===== src/rtl/echo_delay_ctrl.sv =====
// rtl/echo_delay_ctrl.sv - echo delay-line sequencer for a shared single-port sample RAM (optional ECHO_DELAY_RAMP_EN)
module echo_delay_ctrl #(
    parameter int ADDR_W = 13,
    parameter int DATA_W = 10,
    parameter int RD_LAT = 2
) (
    input  logic              sysclk,
    input  logic              rst,
    input  logic              data_valid,
    input  logic [DATA_W-1:0] data_in,
    input  logic [ADDR_W-1:0] delay_target,
    output logic [ADDR_W-1:0] ram_addr,
    output logic              ram_we,
    output logic [DATA_W-1:0] ram_wdata,
    input  logic [DATA_W-1:0] ram_rdata,
    output logic [DATA_W-1:0] echo_data,
    output logic              echo_valid,
    output logic              busy,
    output logic              overrun,
    output logic [ADDR_W-1:0] delay_cur
);

    typedef enum logic [2:0] {
        IDLE,
        RD_ISSUE,
        RD_WAIT,
        WRITE,
        DONE
    } state_t;

    localparam logic [ADDR_W-1:0] ADDR_ONE = ADDR_W'(1);
    localparam logic [ADDR_W-1:0] FILL_MAX = {ADDR_W{1'b1}};
    localparam logic [2:0]        LAT_LAST = 3'(RD_LAT);

    state_t            state;
    logic [2:0]        lat_cnt;
    logic [ADDR_W-1:0] wr_ptr;
    logic [ADDR_W-1:0] fill;
    logic [DATA_W-1:0] sample_r;
    logic [DATA_W-1:0] rd_r;
    logic [ADDR_W-1:0] delay_next;
    logic [DATA_W-1:0] echo_sel;

    // Delay to apply to the sample being accepted this cycle
    always_comb begin
        delay_next = delay_cur;
`ifdef ECHO_DELAY_RAMP_EN
        if (delay_target > delay_cur) begin
            delay_next = delay_cur + ADDR_ONE;
        end else if (delay_target < delay_cur) begin
            delay_next = delay_cur - ADDR_ONE;
        end
`else
        delay_next = delay_target;
`endif
    end

    // Echo source: bypass at zero delay, silence for slots not yet written since reset
    always_comb begin
        echo_sel = rd_r;
        if (delay_cur == '0) begin
            echo_sel = sample_r;
        end else if (fill < delay_cur) begin
            echo_sel = '0;
        end
    end

    // Transaction sequencer: read old slot, write new sample, present echo
    always_ff @(posedge sysclk) begin
        if (rst) begin
            state      <= IDLE;
            lat_cnt    <= '0;
            wr_ptr     <= '0;
            fill       <= '0;
            sample_r   <= '0;
            rd_r       <= '0;
            ram_addr   <= '0;
            ram_we     <= 1'b0;
            ram_wdata  <= '0;
            echo_data  <= '0;
            echo_valid <= 1'b0;
            busy       <= 1'b0;
            overrun    <= 1'b0;
            delay_cur  <= '0;
        end else begin
            echo_valid <= 1'b0;
            if (data_valid && state != IDLE) begin
                overrun <= 1'b1;
            end
            case (state)
                IDLE: begin
                    if (data_valid) begin
                        sample_r  <= data_in;
                        delay_cur <= delay_next;
                        busy      <= 1'b1;
                        ram_addr  <= wr_ptr - delay_next;
                        ram_we    <= 1'b0;
                        state     <= RD_ISSUE;
                    end
                end
                RD_ISSUE: begin
                    lat_cnt <= 3'd1;
                    state   <= RD_WAIT;
                end
                RD_WAIT: begin
                    if (lat_cnt == LAT_LAST) begin
                        rd_r      <= ram_rdata;
                        ram_addr  <= wr_ptr;
                        ram_we    <= 1'b1;
                        ram_wdata <= sample_r;
                        state     <= WRITE;
                    end else begin
                        lat_cnt <= lat_cnt + 3'd1;
                    end
                end
                WRITE: begin
                    ram_we <= 1'b0;
                    state  <= DONE;
                end
                DONE: begin
                    echo_valid <= 1'b1;
                    echo_data  <= echo_sel;
                    wr_ptr     <= wr_ptr + ADDR_ONE;
                    fill       <= (fill == FILL_MAX) ? fill : fill + ADDR_ONE;
                    busy       <= 1'b0;
                    state      <= IDLE;
                end
                default: begin
                    state <= IDLE;
                end
            endcase
        end
    end

endmodule


===== config.mk =====
export PLATFORM = asap7
export DESIGN_NAME = echo_delay_ctrl
export DESIGN_NICKNAME = d
export VERILOG_FILES = /design/src/rtl/echo_delay_ctrl.sv
export SDC_FILE = /design/constraint.sdc
export NUM_CORES = 1
export LEC_CHECK = 0
export BUFFER_PORTS_ARGS = -buffer_cell BUFx4_ASAP7_75t_R
export CAP_MARGIN = 20
export CORE_MARGIN = 0.5
export CORE_UTILIZATION = 58
export CORNER = WC
export CTS_CLUSTER_DIAMETER = 10
export DETAILED_ROUTE_END_ITERATION = 8
export MAX_ROUTING_LAYER = M5
export PLACE_DENSITY = 0.82
export SETUP_SLACK_MARGIN = 20.0
export SYNTH_ARGS = -nofsm -noshare
export SYNTH_HDL_FRONTEND = slang
export SYNTH_SLANG_ARGS = --single-unit

===== constraint.sdc =====
# times in ps, capacitances in fF
create_clock -name sysclk -period 620 [get_ports sysclk]
set_input_delay 124 -clock sysclk [delete_from_list [all_inputs] [get_ports sysclk]]
set_output_delay 124 -clock sysclk [all_outputs]
set_load 1 [all_outputs]

==> results of run 1 <==
==> stage by stage <==
step,area [sq um],power (W),hold slack (ps),std cells
finish,89.4,0.000320,80.5,769
floorplan,82.0,0.000229,82.5,656
detailed placement,87.8,0.000244,90.1,753
global route,89.4,0.000329,72.5,769
global placement,87.8,0.000243,86.2,753
CTS,89.4,0.000321,78.2,769
==> worst paths after layout <==
check / from / to / slack [ps] / cells past startpoint
max: wr_ptr[1] / wr_ptr[12] / 69 / 7
min: ram_rdata[5] / rd_r[5] / 80 / 2
max reg2reg: wr_ptr[1] / wr_ptr[12] / 69 / 7
min reg2reg: ram_addr[1] / ram_addr[1] / 90 / 1
==> power groups by stage <==
stage | Clock, W | Combinational (W) | Sequential (W)
2_1_floorplan | 0 | 0.0000551 | 0.000174
3_3_place_gp | 0 | 0.0000687 | 0.000175
3_5_place_dp | 0 | 0.0000694 | 0.000175
4_1_cts | 0.0000830 | 0.0000697 | 0.000168
5_1_grt | 0.0000879 | 0.0000729 | 0.000169
6_report | 0.0000827 | 0.0000695 | 0.000168
==> critical path: stages (launching register included) <==
cell and delay, ps:
DFFHQNx1_ASAP7_75t_R 117, OR4x1_ASAP7_75t_R 79, OR3x1_ASAP7_75t_R 53, OR5x1_ASAP7_75t_R 90, OR4x1_ASAP7_75t_R 72, OR2x2_ASAP7_75t_R 44, XOR2x2_ASAP7_75t_R 52, AND2x4_ASAP7_75t_R 27
==> metal layers <==
| layer | GRT usage | up-vias | routed length [microns] |
|---|---|---|---|
| M1 | - | 2195 | - |
| M4 | 0.0230 | 73 | 120 |
| M7 | - | - | 0 |
| M2 | 0.265 | 2952 | 579 |
| M3 | 0.229 | 302 | 731 |
| M6 | - | 0 | 0 |
| M5 | 0.0392 | 0 | 53 |
==> cell families after synthesis <==
group / after synthesis / synth area share
buffers and inverters: 169 / 0.122
xor gates and xnor gates: 38 / 0.0743
AOI/OAI and AO/OA: 163 / 0.229
and+or+nand+nor: 170 / 0.188
adders and majority gates: 14 / 0.0233
DFF: 102 / 0.363
==> synth_stat cells <==
cell	number	share of area
NOR3x1_ASAP7_75t_R	2	0.0039
AND3x1_ASAP7_75t_R	28	0.030
OA31x2_ASAP7_75t_R	1	0.0027
OA211x2_ASAP7_75t_R	57	0.081
AOI22x1_ASAP7_75t_R	1	0.0018
AO32x1_ASAP7_75t_R	1	0.0014
AOI21x1_ASAP7_75t_R	8	0.011
AND2x2_ASAP7_75t_R	18	0.019
OR5x1_ASAP7_75t_R	2	0.0028
FAx1_ASAP7_75t_R	1	0.0025
OA222x2_ASAP7_75t_R	2	0.0043
OR4x1_ASAP7_75t_R	8	0.010
DFFHQNx1_ASAP7_75t_R	102	0.36
MAJx2_ASAP7_75t_R	13	0.021
AO211x2_ASAP7_75t_R	2	0.0057
OA21x2_ASAP7_75t_R	24	0.030
XOR2x2_ASAP7_75t_R	20	0.039
OA22x2_ASAP7_75t_R	3	0.0053
AO221x1_ASAP7_75t_R	4	0.0071
OR3x1_ASAP7_75t_R	14	0.015
AO22x1_ASAP7_75t_R	1	0.0016
BUFx4f_ASAP7_75t_R	1	0.0014
OAI21x1_ASAP7_75t_R	11	0.016
OAI22x1_ASAP7_75t_R	10	0.018
BUFx2_ASAP7_75t_R	88	0.078
AND4x1_ASAP7_75t_R	6	0.0075
XNOR2x2_ASAP7_75t_R	18	0.035
OR2x2_ASAP7_75t_R	47	0.050
AOI211x1_ASAP7_75t_R	2	0.0043
NAND2x1_ASAP7_75t_R	32	0.034
NAND3x1_ASAP7_75t_R	1	0.0020
NOR2x1_ASAP7_75t_R	11	0.012
AND2x4_ASAP7_75t_R	1	0.0018
INVx1_ASAP7_75t_R	80	0.043
AO21x1_ASAP7_75t_R	35	0.037
AO222x2_ASAP7_75t_R	1	0.0021
==> sequential cells by signal, indices dropped and copies added (netlist names) <==
register,flops
fill,13
overrun,1
rd_r,10
delay_cur,13
ram_we,1
state,3
echo_valid,1
echo_data,10
ram_wdata,10
ram_addr,13
lat_cnt,3
busy,1
sample_r,10
wr_ptr,13
==> final cells by class <==
| type | instances | area share |
|---|---|---|
| timing repair buffer | 100 | 0.110 |
| tap | 86 | 0.0280 |
| sequential | 102 | 0.333 |
| clock buffer | 13 | 0.0145 |
| clock inverter | 3 | 0.00375 |
| multi-input combinational | 385 | 0.472 |
| inverter | 80 | 0.0393 |
==> impl_metrics.yaml, run 1 <==
outcome:
  outcome: "completed"
pwr:
  pwr-share-seq: 0.525
  cellPowerDensity_mw_per_mm2: 3580
  net_switching_component_of_the_power_w: 0.0000882
  internal_power_w: 0.000231
  power.share.combinational: 0.217
  p_leak_nw: 1230
  p_sw_frac: 0.275
  peakVddDrop_mv: 1.37
  power_frac_clock: 0.258
critical_path:
  critical_path_peak_fanout: 5
  cp-end-kind: "flop"
  crit_required_ps: 700
  critical_path.startpoint_type: "flop"
  cp_data_arrival_time_ps: 632
  timing.setup.critical_path_class: "reg2reg"
clock_network:
  hold_buffers: 0
  clock_tree.root_cell: "BUFx4_ASAP7_75t_R"
  worstSkewPairLatency_ps: 99
  cts_inserted_buffers: 9
  postCtsResizedCells: 0
  cts_htree_levels: 3
  numClockSinks: 102
  postCtsSetupRepairBufs: 0
  max_root_sink_buffers: 2
  clk_transition_reported_paths_ps: 45
  tritoncts: "done"
run:
  max_cap_violations: 0
logic_synthesis:
  synthDistinctLibCells: 36
  synthesis.yosys.warnings: 1
  synth_seq_cells: 102
  mappedNetlistNets: 693
  seq_area_frac_synth: 0.363
  synthesis.area_sq_um: 82.0
  synthesis.instances: 656
  syn-mean-instance-area_sq_um: 0.125
global_route:
  grt_max_degree: 33
  gr-total-overflow: 0
  first_global_vias: 5252
  globalRouteTotalUtil: 0.148
  grt_pass1_wl_microns: 2450
floorplan:
  dieHeight_microns: 12.9
  dieWidth_microns: 12.9
  fp.coreArea_sq_um: 137
  io-pin-count: 86
  floorplan.initialDensity: 0.597
  floorplan.rows: 43
  die_area_sq_um: 166
layout:
  final_nets: 715
  layout_commonest_cell: "DFFHQNx1_ASAP7_75t_R"
  antennaDiodeCount: 0
  num-fill-cells: 722
  mostFrequentLayoutCells: "102 x DFFHQNx1_ASAP7_75t_R, 94 x BUFx4_ASAP7_75t_R, 79 x INVx1_ASAP7_75t_R"
  register_area_sq_um: 29.7
  layout-area-overhead-vs-synth_pct: 9.05
  total_area_of_multi_input_combinational_cells_sq_um: 42.2
  final_core_util: 0.651
  final_layout_size_suffix_gt1_frac: 0.474
placed_design:
  dpl_worst_slack_ps: 28.5
  port_buffers: 85
  place_hpwl_microns: 1120
  gp_congestion: 0.583
route:
  drt-pass1-iter-count: 4
  routed_via_count: 5522
  drt.antenna.violating_nets: 0
  finalWirelength_microns: 1480
  post_drt_via_cell_ratio: 7.18
  routedWlPerCell_microns: 1.93
  drc: 0
  first_iter_violations: 136
hold_path:
  timing.hold.worst.class: "in2reg"
sta:
  layout_worst_path_cycle_share: 0.889
  finClkSkew_ps: 8.24
  final_hold_viol_count: 0
  post-route-worst-setup-slack_ps: 68.6
  pins_over_their_slew_limit: 0
  finalSetupViolations: 0
  finalSetupTns_ps: 0
  rsz0062_at_grt: "no"
  tightest_slew_ps: 186
  finalCriticalPeriod_ps: 551
  slew-limit-headroom: 0.419
  clock.fmax_mhz: 1810
Power figures use the tool's default switching activity.
==> inputs of run 2 (changes only) <==
- CORE_UTILIZATION: 58 -> 63
- PLACE_DENSITY: 0.82 -> 0.87
- clock period: 620 -> 690 ps (I/O delays scaled with it)
==> run 2 against run 1 <==
Net effect: first-iteration DRC count decreased by 5.1%; cell area about the same; clock skew decreased by 1.4 ps; register-to-register slack improved by 32 ps; wire length increased by 1.5%; fmax decreased by 6.4%; non-clock buffer count decreased by 8; critical path type unchanged; largest cell class unchanged.
==> impl_metrics.yaml, run 2 (synthesis results as in run 1) <==
outcome:
  outcome: "completed"
route:
  detailroute.wirelength.m3_microns: 771
  route.layer.m2.wl_microns: 544
  highest_layer: "M5"
  finalWirelength_microns: 1510
  routedWlPerCell_microns: 1.99
  post_drt_via_cell_ratio: 7.31
  drt-pass1-iter-count: 4
  drt.antenna.violating_nets: 0
  wl_m4_microns: 134
  first_iter_violations: 129
  routed_via_count: 5549
  drc: 0
clock_network:
  cts_htree_levels: 3
  numClockSinks: 102
  clock_tree.root_cell: "BUFx4_ASAP7_75t_R"
  postCtsSetupRepairBufs: 0
  worstSkewPairLatency_ps: 98
  cts_inserted_buffers: 9
  tritoncts: "done"
  hold_buffers: 0
  postCtsResizedCells: 0
  clk_transition_reported_paths_ps: 46
  max_root_sink_buffers: 2
critical_path:
  rr_worst_depth: 7
  timing.setup.critical_path_class: "reg2reg"
  critical_path.startpoint_type: "flop"
  reg2reg_from: "state[1]"
  cp_slowest_stage_delay_ps: 136
  cp-end-kind: "flop"
  rr_endpoint: "ram_addr[6]"
  cp_data_arrival_time_ps: 668
  crit_required_ps: 769
  cp_slowest_cell: "DFFHQNx1_ASAP7_75t_R"
  critical_path_peak_fanout: 25
  ff2ff_setup_slack_ps: 101
  worstPathCellList: "AND3x1, AND2x2, AO21x1, OA21x2, AND3x1, AO21x1, OR3x1"
pwr:
  peakVddDrop_mv: 1.43
  p_leak_nw: 1240
  cellPowerDensity_mw_per_mm2: 3450
  total_power_w: 0.000308
global_route:
  gr-total-overflow: 0
  first_global_vias: 5231
  globalRouteTotalUtil: 0.162
  grt_pass1_wl_microns: 2420
  grt_max_degree: 31
sta:
  tightest_slew_ps: 187
  layout_worst_path_cycle_share: 0.854
  slew-limit-headroom: 0.416
  finalCriticalPeriod_ps: 589
  rsz0062_at_grt: "no"
  finalSetupTns_ps: 0
  finClkSkew_ps: 6.84
  pins_over_their_slew_limit: 0
  final_hold_viol_count: 0
  finalSetupViolations: 0
  fin_hold_ws_ps: 87.7
  clock.fmax_mhz: 1700
run:
  max_cap_violations: 0
floorplan:
  floorplan.rows: 42
  dieHeight_microns: 12.4
  floorplan.initialDensity: 0.638
  die_area_sq_um: 154
  dieWidth_microns: 12.4
  fp.coreArea_sq_um: 129
  io-pin-count: 86
layout:
  layout_commonest_cell: "DFFHQNx1_ASAP7_75t_R"
  final_nets: 707
  antennaDiodeCount: 0
  final_layout_size_suffix_gt1_frac: 0.468
  layout-area-overhead-vs-synth_pct: 9.03
  mostFrequentLayoutCells: "102 x DFFHQNx1_ASAP7_75t_R, 94 x BUFx4_ASAP7_75t_R, 79 x INVx1_ASAP7_75t_R"
  num-fill-cells: 638
placed_design:
  port_buffers: 85
  gp_congestion: 0.609
  place_hpwl_microns: 1110
hold_path:
  hold_start: "ram_addr[1]"
  min_delay_path_depth: 1
  holdPathEnd: "ram_addr[1]"
  timing.hold.worst.class: "reg2reg"
## run 2: metrics by stage
stage | setup slack, ps | utilization | cells | area [sq um]
floorplan | 128 | - | 656 | 82.0
global placement | 97.0 | 0.677 | 743 | 87.1
detailed placement | 88.2 | 0.677 | 743 | 87.1
CTS | 107 | 0.695 | 759 | 89.4
global route | 84.1 | 0.695 | 759 | 89.4
finish | 101 | 0.695 | 759 | 89.4
## run 2: final cells by class
class	count	area, sq um	share of cell area
inverter	80	3.51	0.0393
multi-input combinational	385	42.2	0.472
tap	84	2.45	0.0274
clock buffer	14	2.10	0.0235
sequential	102	29.7	0.333
timing repair buffer	92	9.19	0.103
clock inverter	2	0.190	0.00212
## run 2: worst max path at each step
stage / startpoint / end / slack, ps / cells after the start
final: state[1] / ram_addr[6] / 101 / 7
after global routing: state[1] / ram_addr[6] / 84 / 7
after CTS: state[1] / ram_addr[6] / 107 / 7
after detailed placement: delay_target[0] / ram_addr[10] / 88 / 10
after global placement: delay_target[0] / ram_addr[8] / 97 / 10
after floorplan: delay_target[0] / ram_addr[10] / 128 / 10
## run 2: worst max-delay path, delay by kind of cell, from the launching register on
kind | cells | cell delay [ps]
AO/OA/AOI/OAI | 3 | 213
flip-flops | 1 | 136
AND/OR/NAND/NOR | 4 | 217
## run 2: layer usage
layer,GRT usage,vias up
M6,-,0
M2,0.274,2946
M1,-,2179
M4,0.0245,72
M3,0.262,352
M7,-,-
M5,0.0447,0
## run 2: power breakdown
group | internal (W) | switching, W
Sequential | 0.000147 | 0.00000445
Clock | 0.0000477 | 0.0000469
Combinational | 0.0000328 | 0.0000279
==> inputs of run 3 (changes only) <==
- BUFFER_PORTS_ARGS: -buffer_cell BUFx4_ASAP7_75t_R -> default
- CORE_UTILIZATION: 63 -> 68
- DONT_BUFFER_PORTS: default -> 1
==> run 3 against run 2 <==
Net effect: die area is 6.8% lower; core utilization is 0.92 points lower; flip-flop and latch count stayed put; setup slack better by 8.7 ps; hold slack worse by 63 ps; first-iteration DRC count is 28% lower; wire length is 7.1% lower; clock power is 2.7% higher; critical path depth stayed put; critical path type unchanged.
==> impl_metrics.yaml, run 3 (synthesis results as in run 1) <==
outcome:
  outcome: "completed"
clock_network:
  postCtsSetupRepairBufs: 0
  worstSkewPairLatency_ps: 99
  hold_buffers: 0
  numClockSinks: 102
  cts_htree_levels: 3
  max_root_sink_buffers: 2
  clk_transition_reported_paths_ps: 44
  clock_tree.root_cell: "BUFx4_ASAP7_75t_R"
  postCtsResizedCells: 0
  tritoncts: "done"
  cts_inserted_buffers: 9
global_route:
  gr-total-overflow: 0
  globalRouteTotalUtil: 0.153
  first_global_vias: 4843
  use_m3: 0.227
  grt_max_degree: 48
  grt_pass1_wl_microns: 2230
  global_route.peak_usage_layer: "M2"
  grt.m2_usage: 0.266
  groute.layer.m4.usage: 0.0468
critical_path:
  cp-startpoint: "wr_ptr[1]"
  cp_data_arrival_time_ps: 659
  path_delay_family: "simple AND/OR/NAND/NOR gates"
  critical_path_peak_fanout: 7
  timing.setup.critical_path_class: "reg2reg"
  cp_slowest_cell: "DFFHQNx1_ASAP7_75t_R"
  endpoint: "wr_ptr[12]"
  cp-end-kind: "flop"
  critical_path.startpoint_type: "flop"
  rr_worst_depth: 7
  cp_num_buf_inv: 0
  crit_required_ps: 769
  reg2reg_from: "wr_ptr[1]"
  critical_path.most_common_cell: "OR4x1_ASAP7_75t_R"
  worstPathCellList: "OR4x1, OR3x1, OR5x1, OR4x1, OR2x2, XOR2x2, AND2x4"
  worstSetupPathDepth: 7
  ff2ff_setup_slack_ps: 110
  rr_endpoint: "wr_ptr[12]"
  cp_slowest_stage_delay_ps: 127
placed_design:
  gp_congestion: 0.579
  place_hpwl_microns: 1040
  place.detailed.instances: 655
  port_buffers: 0
  placement.cell_area_sq_um: 78.4
sta:
  finalCriticalPeriod_ps: 580
  clock.fmax_mhz: 1720
  slew-limit-headroom: 0.411
  final_hold_viol_count: 0
  rsz0062_at_grt: "no"
  finalSetupViolations: 0
  pins_over_their_slew_limit: 0
  tightest_slew_ps: 189
  finClkSkew_ps: 7.80
  finalSetupTns_ps: 0
  layout_worst_path_cycle_share: 0.841
layout:
  num-fill-cells: 613
  final_layout_size_suffix_gt1_frac: 0.393
  postLayoutCellArea_sq_um: 80.8
  layout_commonest_cell: "DFFHQNx1_ASAP7_75t_R"
  layout-area-overhead-vs-synth_pct: -1.44
  final_nets: 623
  antennaDiodeCount: 0
  final_cells: 671
  mostFrequentLayoutCells: "102 x DFFHQNx1_ASAP7_75t_R, 79 x INVx1_ASAP7_75t_R, 57 x OA211x2_ASAP7_75t_R"
hold_path:
  timing.hold.worst.class: "in2reg"
  min_delay_path_depth: 1
pwr:
  p_leak_nw: 1010
  total_power_w: 0.000297
  cellPowerDensity_mw_per_mm2: 3670
  peakVddDrop_mv: 2.75
route:
  drc: 0
  finalWirelength_microns: 1400
  first_iter_violations: 93
  post_drt_via_cell_ratio: 7.63
  routedWlPerCell_microns: 2.09
  drt.antenna.violating_nets: 0
  routed_via_count: 5117
  drt-pass1-iter-count: 4
run:
  max_cap_violations: 0
floorplan:
  floorplan.initialDensity: 0.696
  die_area_sq_um: 144
  floorplan.rows: 40
  dieWidth_microns: 12.0
  io-pin-count: 86
  dieHeight_microns: 12.0
  fp.coreArea_sq_um: 118
run 3: power breakdown:
| part | total, W | switching, W | internal, W |
|---|---|---|---|
| clock | 0.0000973 | 0.0000477 | 0.0000496 |
| sequential | 0.000152 | 0.00000440 | 0.000147 |
| combinational | 0.0000475 | 0.0000238 | 0.0000230 |
run 3: how the worst min path moves through the flow:
stage / from / to
global placement: ram_addr[1] / ram_addr[1]
global route: rst / fill[0]
detailed placement: ram_addr[1] / ram_addr[1]
floorplan: ram_addr[1] / ram_addr[1]
finish: rst / fill[0]
CTS: rst / fill[0]
run 3: layer usage:
layer / up-vias / wire (microns) / part of all wire
M1: 2011 / - / -
M2: 2737 / 521 / 0.37
M3: 293 / 664 / 0.47
M4: 76 / 149 / 0.11
M5: 0 / 65 / 0.046
M6: 0 / 0 / 0
M7: - / 0 / 0
run 3: area by class of cell:
class	count	area, sq um	share of cell area
clock buffers	13	2.07	0.0256
clock inverters	3	0.335	0.00415
inverters	80	3.51	0.0435
well taps	80	2.33	0.0289
flip-flops and latches	102	29.7	0.368
multi-input cells	385	42.2	0.522
repair buffers	8	0.598	0.00740
run 3: metrics by stage:
| step | worst slack (ps) | hold WS [ps] | util |
|---|---|---|---|
| floorplan | 128 | 82.5 | - |
| global placement | 122 | 85.7 | 0.666 |
| detailed placement | 117 | 86.0 | 0.666 |
| CTS | 110 | 22.0 | 0.686 |
| global route | 95.1 | 17.6 | 0.686 |
| finish | 110 | 24.6 | 0.686 |
run 3: worst reg2reg max path, stage by stage (launching register included):
cell                  delay (ps)
DFFHQNx1_ASAP7_75t_R         127
OR4x1_ASAP7_75t_R             81
OR3x1_ASAP7_75t_R             69
OR5x1_ASAP7_75t_R             93
OR4x1_ASAP7_75t_R             71
OR2x2_ASAP7_75t_R             44
XOR2x2_ASAP7_75t_R            51
AND2x4_ASAP7_75t_R            26
